`src/rtl/iobuf_bus_ctrl.sv`:
```
// Round-robin controller sharing one half-duplex tri-state bus between requesters A and B.
// Sequences buffer enables (T active-low), inserts turnaround on direction change; all outputs registered.
module iobuf_bus_ctrl #(
  parameter int WIDTH    = 8,
  parameter int WR_CYC   = 2,
  parameter int RD_CYC   = 2,
  parameter int TURN_CYC = 1
) (
  input  logic             CLK,
  input  logic             RST,
  input  logic             req_a,
  input  logic             we_a,
  input  logic [WIDTH-1:0] wdata_a,
  output logic             ack_a,
  output logic [WIDTH-1:0] rdata_a,
  input  logic             req_b,
  input  logic             we_b,
  input  logic [WIDTH-1:0] wdata_b,
  output logic             ack_b,
  output logic [WIDTH-1:0] rdata_b,
  output logic [WIDTH-1:0] pad_i,
  output logic [WIDTH-1:0] pad_t,
  input  logic [WIDTH-1:0] pad_o,
  output logic             busy
);

  typedef enum logic [1:0] {IDLE, TURN, DRIVE, SAMPLE} state_t;

  localparam logic [4:0] WR_LD   = 5'(WR_CYC - 1);
  localparam logic [4:0] RD_LD   = 5'(RD_CYC - 1);
  localparam logic [4:0] TURN_LD = 5'((TURN_CYC > 0) ? TURN_CYC - 1 : 0);

  state_t           state;
  logic [4:0]       cnt;
  logic             owner;     // 0 = A, 1 = B
  logic             we_l;
  logic [WIDTH-1:0] wdata_l;
  logic             last_dir;  // 1 = last op was a write
  logic             last_b;    // last grant went to B

  logic             elig_a, elig_b, gnt, gnt_b, sel_we;
  logic [WIDTH-1:0] sel_wdata;

  // The requester being acked this cycle is masked so its stale req is not re-granted.
  always_comb begin
    elig_a    = req_a & ~ack_a;
    elig_b    = req_b & ~ack_b;
    gnt       = elig_a | elig_b;
    gnt_b     = elig_b & (~elig_a | ~last_b);
    sel_we    = gnt_b ? we_b : we_a;
    sel_wdata = gnt_b ? wdata_b : wdata_a;
  end

  always_ff @(posedge CLK) begin
    if (RST) begin
      state    <= IDLE;
      cnt      <= '0;
      owner    <= 1'b0;
      we_l     <= 1'b0;
      wdata_l  <= '0;
      last_dir <= 1'b0;
      last_b   <= 1'b1;
      pad_t    <= '1;
      pad_i    <= '0;
      ack_a    <= 1'b0;
      ack_b    <= 1'b0;
      rdata_a  <= '0;
      rdata_b  <= '0;
      busy     <= 1'b0;
    end else begin
      ack_a <= 1'b0;
      ack_b <= 1'b0;
      case (state)
        IDLE: begin
          if (gnt) begin
            owner   <= gnt_b;
            last_b  <= gnt_b;
            we_l    <= sel_we;
            wdata_l <= sel_wdata;
            busy    <= 1'b1;
            if ((sel_we != last_dir) && (TURN_CYC > 0)) begin
              state <= TURN;
              cnt   <= TURN_LD;
            end else if (sel_we) begin
              state <= DRIVE;
              cnt   <= WR_LD;
              pad_t <= '0;
              pad_i <= sel_wdata;
            end else begin
              state <= SAMPLE;
              cnt   <= RD_LD;
            end
          end
        end
        TURN: begin
          if (cnt == 5'd0) begin
            if (we_l) begin
              state <= DRIVE;
              cnt   <= WR_LD;
              pad_t <= '0;
              pad_i <= wdata_l;
            end else begin
              state <= SAMPLE;
              cnt   <= RD_LD;
            end
          end else begin
            cnt <= cnt - 5'd1;
          end
        end
        DRIVE: begin
          if (cnt == 5'd0) begin
            state    <= IDLE;
            pad_t    <= '1;
            pad_i    <= '0;
            busy     <= 1'b0;
            last_dir <= 1'b1;
            if (owner) ack_b <= 1'b1;
            else       ack_a <= 1'b1;
          end else begin
            cnt <= cnt - 5'd1;
          end
        end
        SAMPLE: begin
          if (cnt == 5'd0) begin
            state    <= IDLE;
            busy     <= 1'b0;
            last_dir <= 1'b0;
            if (owner) begin
              rdata_b <= pad_o;
              ack_b   <= 1'b1;
            end else begin
              rdata_a <= pad_o;
              ack_a   <= 1'b1;
            end
          end else begin
            cnt <= cnt - 5'd1;
          end
        end
        default: state <= IDLE;
      endcase
    end
  end

endmodule

```
`config.mk`:
```
export PLATFORM = ihp-sg13g2
export DESIGN_NAME = iobuf_bus_ctrl
export DESIGN_NICKNAME = d
export VERILOG_FILES = /design/src/rtl/iobuf_bus_ctrl.sv
export SDC_FILE = /design/constraint.sdc
export NUM_CORES = 1
export LEC_CHECK = 0
export BUFFER_PORTS_ARGS = -buffer_cell sg13g2_buf_1
export CAP_MARGIN = 40
export CORE_MARGIN = 20
export CORE_UTILIZATION = 55
export CTS_CLUSTER_SIZE = 5
export DETAILED_ROUTE_END_ITERATION = 16
export GPL_TIMING_DRIVEN = 0
export PLACE_DENSITY_LB_ADDON = 0.3
export SLEW_MARGIN = 20
export SYNTH_ARGS = -nofsm -noshare
export SYNTH_HDL_FRONTEND = slang
export SYNTH_SLANG_ARGS = --single-unit
```
`constraint.sdc`:
```
create_clock -name CLK -period 2.1 [get_ports CLK]
set_input_delay 0.315 -clock CLK [delete_from_list [all_inputs] [get_ports CLK]]
set_output_delay 0.315 -clock CLK [all_outputs]
set_load 0.01 [all_outputs]
```
`ihp-sg13g2_excerpts/config.mk`:
```
# From ihp-sg13g2/config.mk (excerpt)
# The design's config.mk overrides what is set with ?=.
export DONT_USE_CELLS += \
sg13g2_lgcp_1 \
sg13g2_sighold \
sg13g2_slgcp_1 \
sg13g2_dfrbp_2
export CORE_MARGIN ?= 17.5
export PLACE_DENSITY ?= 0.65
export MIN_ROUTING_LAYER    ?= Metal2
export MAX_ROUTING_LAYER    ?= Metal5
```
`ihp-sg13g2_excerpts/tech.lef`:
```
# From ihp-sg13g2/lef/sg13g2_tech.lef (excerpt)
LAYER Metal1
  TYPE ROUTING ;
  DIRECTION HORIZONTAL ;
  PITCH 0.42 ;
  WIDTH 0.16 ;
END Metal1
LAYER Metal2
  TYPE ROUTING ;
  DIRECTION VERTICAL ;
  PITCH 0.48 ;
  WIDTH 0.20 ;
END Metal2
LAYER Metal3
  TYPE ROUTING ;
  DIRECTION HORIZONTAL ;
  PITCH 0.42 ;
  WIDTH 0.20 ;
END Metal3
LAYER Metal4
  TYPE ROUTING ;
  DIRECTION VERTICAL ;
  PITCH 0.48 ;
  WIDTH 0.20 ;
END Metal4
LAYER Metal5
  TYPE ROUTING ;
  DIRECTION HORIZONTAL ;
  PITCH 0.42 ;
  WIDTH 0.20 ;
END Metal5
# From ihp-sg13g2/lef/sg13g2_stdcell.lef (excerpt)
SITE CoreSite
  CLASS CORE ;
  SIZE 0.48 BY 3.78 ;
END CoreSite
```
`ihp-sg13g2_excerpts/setRC.tcl`:
```
# From ihp-sg13g2/setRC.tcl (excerpt)
# kohm/um and pF/um, for estimates until the routed wires are extracted.
set_layer_rc -layer Metal2 -resistance 2.53519E-03 -capacitance 1.69121E-04
set_layer_rc -layer Metal3 -resistance 1.54329E-03 -capacitance 1.82832E-04
set_layer_rc -layer Metal4 -resistance 6.31424E-04 -capacitance 1.66454E-04
set_layer_rc -layer Metal5 -resistance 6.84051E-04 -capacitance 8.57431E-05
set_wire_rc -signal -resistance 2.07259E-03 -capacitance 1.73072E-04
set_wire_rc -clock -resistance 2.48603E-03 -capacitance 1.44812E-04
```
`ihp-sg13g2_excerpts/cells.lib`:
```
/* Excerpt of the cell library that the flow read, with its values unchanged. Cells: for some kinds
   of gate, the type with the most total area after synthesis. Some cells of the worst setup path
   after layout are included. Some of that path's arcs have their delay table, with only the index
   points near the path's slews and loads. Other cells, attributes and tables are omitted. */
/* ihp-sg13g2/lib/sg13g2_stdcell_typ_1p20V_25C.lib */
library (sg13g2_stdcell_typ_1p20V_25C) {
  delay_model : table_lookup;
  capacitive_load_unit (1,pf);
  leakage_power_unit : "1pW";
  time_unit : "1ns";
  voltage_unit : "1V";
  nom_temperature : 25;
  nom_voltage : 1.2;
  operating_conditions (sg13g2_stdcell_typ_1p20V_25C) {
    process : 1;
    temperature : 25;
    voltage : 1.2;
  }
  lu_table_template (TIMING_DELAY_7x7ds1) {
    variable_1 : input_net_transition;
    variable_2 : total_output_net_capacitance;
  }
  cell (sg13g2_a21oi_1) {
    area : 9.072;
    cell_leakage_power : 114.477;
    pin (Y) {
      direction : "output";
      function : "!((A1*A2)+B1)";
      max_capacitance : 0.3;
      timing () {
        related_pin : "A1";
        timing_sense : negative_unate;
        timing_type : combinational;
        cell_rise (TIMING_DELAY_7x7ds1) {
          index_1 ("0.0186, 0.0966, 0.174");
          index_2 ("0.001, 0.0234");
          values ( \
            "0.0469102, 0.178703", \
            "0.0726478, 0.211162", \
            "0.0867366, 0.238452" \
          );
        }
      }
    }
    pin (A1) {
      direction : "input";
      capacitance : 0.00301392;
    }
    pin (A2) {
      direction : "input";
      capacitance : 0.00304949;
    }
    pin (B1) {
      direction : "input";
      capacitance : 0.00287829;
    }
  }
  cell (sg13g2_buf_8) {
    area : 23.5872;
    pin (X) {
      direction : "output";
      function : "A";
      max_capacitance : 2.4;
      timing () {
        related_pin : "A";
        timing_sense : positive_unate;
        timing_type : combinational;
        cell_rise (TIMING_DELAY_7x7ds1) {
          index_1 ("0.0966, 0.174, 0.3294");
          index_2 ("0.001, 0.1872, 0.312");
          values ( \
            "0.0936785, 0.167695, 0.211413", \
            "0.118276, 0.194256, 0.23788", \
            "0.153844, 0.234287, 0.277558" \
          );
        }
      }
    }
    pin (A) {
      direction : "input";
      capacitance : 0.00856578;
    }
  }
  cell (sg13g2_dfrbpq_1) {
    area : 48.9888;
    cell_leakage_power : 510.516;
    pin (Q) {
      direction : "output";
      function : "IQ";
      max_capacitance : 0.3;
      timing () {
        related_pin : "CLK";
        timing_sense : non_unate;
        timing_type : rising_edge;
        cell_fall (TIMING_DELAY_7x7ds1) {
          index_1 ("0.0186, 0.0966");
          index_2 ("0.001, 0.0234, 0.039");
          values ( \
            "0.154285, 0.209118, 0.243731", \
            "0.191894, 0.246853, 0.281603" \
          );
        }
      }
    }
    pin (CLK) {
      direction : "input";
      capacitance : 0.00276968;
    }
    pin (D) {
      direction : "input";
      capacitance : 0.00141962;
    }
    pin (RESET_B) {
      direction : "input";
      capacitance : 0.00508666;
    }
    ff (IQ,IQN) {
      clear : "RESET_B'";
      clocked_on : "CLK";
      next_state : "D";
    }
  }
  cell (sg13g2_mux2_1) {
    area : 18.144;
    cell_leakage_power : 246.339;
    pin (X) {
      direction : "output";
      function : "(!S*A0)+(S*A1)";
      max_capacitance : 0.3;
    }
    pin (A0) {
      direction : "input";
      capacitance : 0.00278055;
    }
    pin (A1) {
      direction : "input";
      capacitance : 0.00288461;
    }
    pin (S) {
      direction : "input";
      capacitance : 0.00505031;
    }
  }
  cell (sg13g2_nand2_1) {
    area : 7.2576;
    cell_leakage_power : 81.2456;
    pin (Y) {
      direction : "output";
      function : "!(A*B)";
      max_capacitance : 0.3;
      timing () {
        related_pin : "B";
        timing_sense : negative_unate;
        timing_type : combinational;
        cell_fall (TIMING_DELAY_7x7ds1) {
          index_1 ("0.0186, 0.0966, 0.174");
          index_2 ("0.001, 0.0234, 0.039");
          values ( \
            "0.0350609, 0.128175, 0.191859", \
            "0.0596944, 0.16506, 0.229528", \
            "0.0739712, 0.196359, 0.264002" \
          );
        }
      }
    }
    pin (A) {
      direction : "input";
      capacitance : 0.00288593;
    }
    pin (B) {
      direction : "input";
      capacitance : 0.00297812;
    }
  }
  cell (sg13g2_nor3_2) {
    area : 16.3296;
    pin (Y) {
      direction : "output";
      function : "!(A+B+C)";
      max_capacitance : 0.6;
      timing () {
        related_pin : "C";
        timing_sense : negative_unate;
        timing_type : combinational;
        cell_rise (TIMING_DELAY_7x7ds1) {
          index_1 ("0.0186, 0.0966");
          index_2 ("0.001, 0.0468");
          values ( \
            "0.0462979, 0.253526", \
            "0.0695274, 0.282839" \
          );
        }
      }
    }
    pin (A) {
      direction : "input";
      capacitance : 0.00575969;
    }
    pin (B) {
      direction : "input";
      capacitance : 0.0057518;
    }
    pin (C) {
      direction : "input";
      capacitance : 0.00557185;
    }
  }
  cell (sg13g2_o21ai_1) {
    area : 9.072;
    cell_leakage_power : 126.64;
    pin (Y) {
      direction : "output";
      function : "!((A1+A2)*B1)";
      max_capacitance : 0.3;
    }
    pin (A1) {
      direction : "input";
      capacitance : 0.00337155;
    }
    pin (A2) {
      direction : "input";
      capacitance : 0.0033406;
    }
    pin (B1) {
      direction : "input";
      capacitance : 0.00320963;
    }
  }
  cell (sg13g2_or3_1) {
    area : 12.7008;
    pin (X) {
      direction : "output";
      function : "(A+B+C)";
      max_capacitance : 0.3;
      timing () {
        related_pin : "A";
        timing_sense : positive_unate;
        timing_type : combinational;
        cell_fall (TIMING_DELAY_7x7ds1) {
          index_1 ("0.0186, 0.0966");
          index_2 ("0.001, 0.0234, 0.039");
          values ( \
            "0.132965, 0.207909, 0.245782", \
            "0.159973, 0.235072, 0.273302" \
          );
        }
      }
    }
    pin (A) {
      direction : "input";
      capacitance : 0.00259423;
    }
    pin (B) {
      direction : "input";
      capacitance : 0.00252763;
    }
    pin (C) {
      direction : "input";
      capacitance : 0.00240308;
    }
  }
}
```
# Cells and area after synthesis, for the excerpt's cell types

Instances and area:

| cell type        | number | area of all instances (µm²) |
|---|---|---|
| dfrbpq_1         | 47     | 2302.5 |
| a21oi_1          | 27     | 244.9 |
| o21ai_1          | 25     | 226.8 |
| mux2_1           | 12     | 217.7 |
| nand2_1          | 25     | 181.4 |
| buf_8            | 2      | 47.2 |
| nor3_2           | 2      | 32.7 |
| or3_1            | 2      | 25.4 |
| other types (20) | 143    | 1278.8 |
| all cells        | 285    | 4557.5 |

# Worst setup path after layout, arc by arc

With extracted wires. A load is pins plus wire; the timer also models wire resistance, so a delay can differ from the table's value at that load.

Path type: register -> register
Launch clock arrival: 0.2257 ns

Arcs:

| cell type | arc      | transitions  | input wire delay (ns) | input transition (ns) | load (pF) | arc delay (ns) |
|---|---|---|---|---|---|---|
| dfrbpq_1  | CLK to Q | rise to fall | 0.0000                | 0.0428                | 0.0191    | 0.2101 |
| or3_1     | A to X   | fall to fall | 0.0002                | 0.0663                | 0.0216    | 0.2182 |
| or4_1     | D to X   | fall to fall | 0.0002                | 0.0930                | 0.0043    | 0.1781 |
| buf_4     | A to X   | fall to fall | 0.0000                | 0.0452                | 0.0453    | 0.1055 |
| nor3_2    | C to Y   | fall to rise | 0.0011                | 0.0485                | 0.0410    | 0.2381 |
| buf_8     | A to X   | rise to rise | 0.0006                | 0.2836                | 0.0103    | 0.1473 |
| buf_1     | A to X   | rise to rise | 0.0001                | 0.0318                | 0.0384    | 0.1624 |
| nand2_1   | B to Y   | rise to fall | 0.0009                | 0.1616                | 0.0060    | 0.0986 |
| a21oi_1   | A1 to Y  | fall to rise | 0.0001                | 0.0605                | 0.0075    | 0.0999 |

Arrival time: 1.6872 ns
Data required time: 2.1919 ns
Slack: 0.5047 ns

==> metrics.md <==
| Metric | Value |
|---|---|
| Metal2 Use GR | `21.06%` |
| Syn Area/Cell | `roughly 16 sq um` |
| Vias in the first global route | `2302` |
| All-layer global routing usage | `under 10%` |
| Initial drt markers | `approximately 120` |
| Sequential-to-total area share from yosys stat | `about half` |
| Worst EP required | `~2.2 ns` |
| Metal3 Track Usage GR | `11.10%` |
| CTS Root Cell | `buf_4` |
| Post-CTS sizing | `0` |
| Final hold vios | `0` |
| Detailed Route WL | `9476 um` |
| Yosys cell types | `28` |
| Clock transition at the registers of the reported paths | `0.04 ns` |
| Hold slack | `0.2605 ns` |
| Yosys reg bits | `47` |
| Max Cap Violations | `0` |
| Hold Crit Class | `in2reg` |
| DRT antenna net count | `0` |
| Pleak | `between 150 and 200 nW` |
| Share of layout cells above drive strength 1 | `4.751%` |
| Cell Pwr Density | `512.6 nW/um^2` |
| WL/cell | `22.51 um` |
| Yosys warnings | `1` |
| Ant. Diodes | `0` |
| Die Height | `131.0 um` |
| Max-fanout violation count | `0` |
| TritonCTS buffer count | `9` |
| CTS Sinks | `47` |
| Worst skew pair latency | `roughly 0.23 ns` |
| Clock network power share | `roughly an eighth` |
| Port-buffer cells | `63` |
| Core area | `7887 sq um` |
| CP Buf/Inv Count | `3` |
| CP Class | `reg2reg` |
| Worst Skew | `approximately 0.0029 ns` |
| Net Sw Frac | `28.42%` |
| TritonCTS clock tree | `done` |
| Gate Count Post-Synth | `between 200 and 300` |
| RSZ-0062 raised after global routing | `no` |
| Post-DR vias/cell | `between 5 and 6` |
| Rel. slew slack | `between 80 and 90%` |
| Worst-path cell chain | `or3_1, or4_1, buf_4, nor3_2, buf_8, buf_1, nand2_1, a21oi_1` |
| Worst-path fanout max | `8` |
| Status | `complete, no violations` |
| Sequential share of power | `54.1%` |
| Global Route Metal4 Usage | `less than 1%` |
| Clock Path Buffers | `2` |
| Mapped Area | `about 4600 sq um` |
| GRT busiest layer | `Metal2` |
| Hold buffers post-CTS | `0` |
| Combinational share of power | `between 30% and 40%` |
| Final setup viols | `0` |
| Count of pins over their slew limit | `0` |
| GRT overflow | `0` |
| # Taps | `0` |
| Max VDD drop | `about 4500 uV` |
| Fin crit period | `roughly 1.6 ns` |
| DR vias | `2290` |
| Row count | `23` |
| P_sw | `about 0.8 mW` |
| Half-perimeter wire length after placement | `approximately 7700 um` |
| CP Launch Type | `flop` |
| CP max stage delay | `0.24 ns` |
| Die ar. | `roughly 17000 sq um` |
| Drt drc | `0` |
| GPL Wtd Cong | `between 0.5 and 0.6` |
| CP Capture Type | `flop` |
| Postcts setup bufs | `0` |
| Initial antenna violation count | `0` |
| IO Pins | `65` |
| Htree depth | `3` |
| Pin count of the biggest net entering global routing | `9` |
| First-pass GRT wire length | `roughly 15000 um` |
| Crit-path slowest cell | `nor3_2` |
| Drt pass-1 iters | `4` |
| Critical path arrival | `1.69 ns` |
| Setup TNS | `0 ns` |
| Die width | `131.0 um` |
| Crit-path leading delay family | `simple AND/OR/NAND/NOR gates` |
| Starting Density | `57.79%` |
| Synth-to-Final Area Change | `23.05%` |
| Final worst path period share | `between 70% and 80%` |
| Internal power | `2.058 mW` |
| Tightest Pin Transition | `between 0.3 and 0.4 ns` |
| Most common cell after layout, fill and taps aside | `buf_1` |
| Nets | `between 400 and 500` |
| Fmax | `roughly 630 MHz` |
| Commonest cells after routing, fill and taps aside | `97 x buf_1, 47 x dfrbpq_1, 47 x tiehi` |
worst paths after layout:
check / startpoint / endpoint / slack [ns] / cells past startpoint
setup / recovery: cnt[0]$_SDFFE_PP0P_ / rdata_a[5]$_SDFFE_PP0P_ / 0.50 / 8
hold reg to reg: rdata_a[0]$_SDFFE_PP0P_ / rdata_a[0]$_SDFFE_PP0P_ / 0.31 / 2
setup reg to reg: cnt[0]$_SDFFE_PP0P_ / rdata_a[5]$_SDFFE_PP0P_ / 0.50 / 8
hold / removal: RST / ack_a$_SDFF_PP0_ / 0.26 / 2
cells in the mapped netlist:
library cell	instances	area share, %
inv_1	21	2.5
nand3_1	2	0.40
a21o_1	2	0.56
nor3_2	2	0.72
nor3_1	12	2.4
xnor2_1	1	0.32
mux2_1	12	4.8
buf_4	4	1.3
or2_1	2	0.40
a22oi_1	8	1.9
nor2_1	25	4.0
a21oi_1	27	5.4
or4_1	1	0.32
tiehi	1	0.16
dfrbpq_1	47	51
nand2_1	25	4.0
nand2b_1	19	3.8
a221oi_1	10	3.2
and2_1	5	1.0
buf_2	3	0.60
or3_1	2	0.56
nor4_1	1	0.24
o21ai_1	25	5.0
buf_8	2	1.0
and3_1	1	0.28
nand3b_1	6	1.7
nor2b_1	2	0.40
buf_1	17	2.7
power by group through the flow:
stage | clock network [mW] | registers [mW] | logic, mW
floorplan | 0 | 1.57 | 0.673
global route | 0.394 | 1.57 | 1.08
CTS | 0.359 | 1.55 | 0.972
global placement | 0 | 1.57 | 0.890
finish | 0.349 | 1.55 | 0.972
detailed placement | 0 | 1.57 | 0.965
flip-flops by register name, indices dropped and copies added (netlist names):
signal    flops
ack_a         1
pad_t         1
owner         1
ack_b         1
state         2
last_dir      1
rdata_a       8
we_l          1
pad_i         8
busy          1
rdata_b       8
wdata_l       8
last_b        1
cnt           5
metrics by stage:
stage / area [sq um] / cells / worst slack [ns] / utilization [%] / power, mW
after floorplan: 4892 / 331 / 0.7681 / - / 2.244
after global placement: 5349 / 394 / 0.6063 / 67.82 / 2.458
after detailed placement: 5472 / 411 / 0.5113 / 69.38 / 2.536
after CTS: 5608 / 421 / 0.4923 / 71.11 / 2.885
after global routing: 5608 / 421 / 0.3633 / 71.11 / 3.038
final: 5608 / 421 / 0.5047 / 71.11 / 2.875
routing by layer:
metal | vias up | wire length (um)
Metal2 | 996 | 5267
Metal4 | 0 | 301
Metal5 | - | 0
Metal3 | 68 | 3907
Metal1 | 1226 | -
kinds of logic after synthesis:
kind of cell / Yosys count / share of synthesized area, %
and+or+nand+nor: 105 / 20.10
AOI/OAI and AO/OA: 72 / 16.00
DFF: 47 / 50.52
buffers and inverters: 47 / 8.122
muxes: 12 / 4.777
xor gates and xnor gates: 1 / 0.3185
other: 1 / 0.1592
layout make-up:
class / count / area (sq um)
Clock inverter: 1 / 5.443
Multi-Input combinational cell: 190 / 1878
Inverter: 21 / 114.3
Timing Repair Buffer: 80 / 580.6
Buffer: 26 / 255.8
Fill cell: 392 / 2279
Tie cell: 47 / 341.1
Clock buffer: 9 / 130.6
Sequential cell: 47 / 2302
No activity file was read; power rests on OpenSTA's default activity.
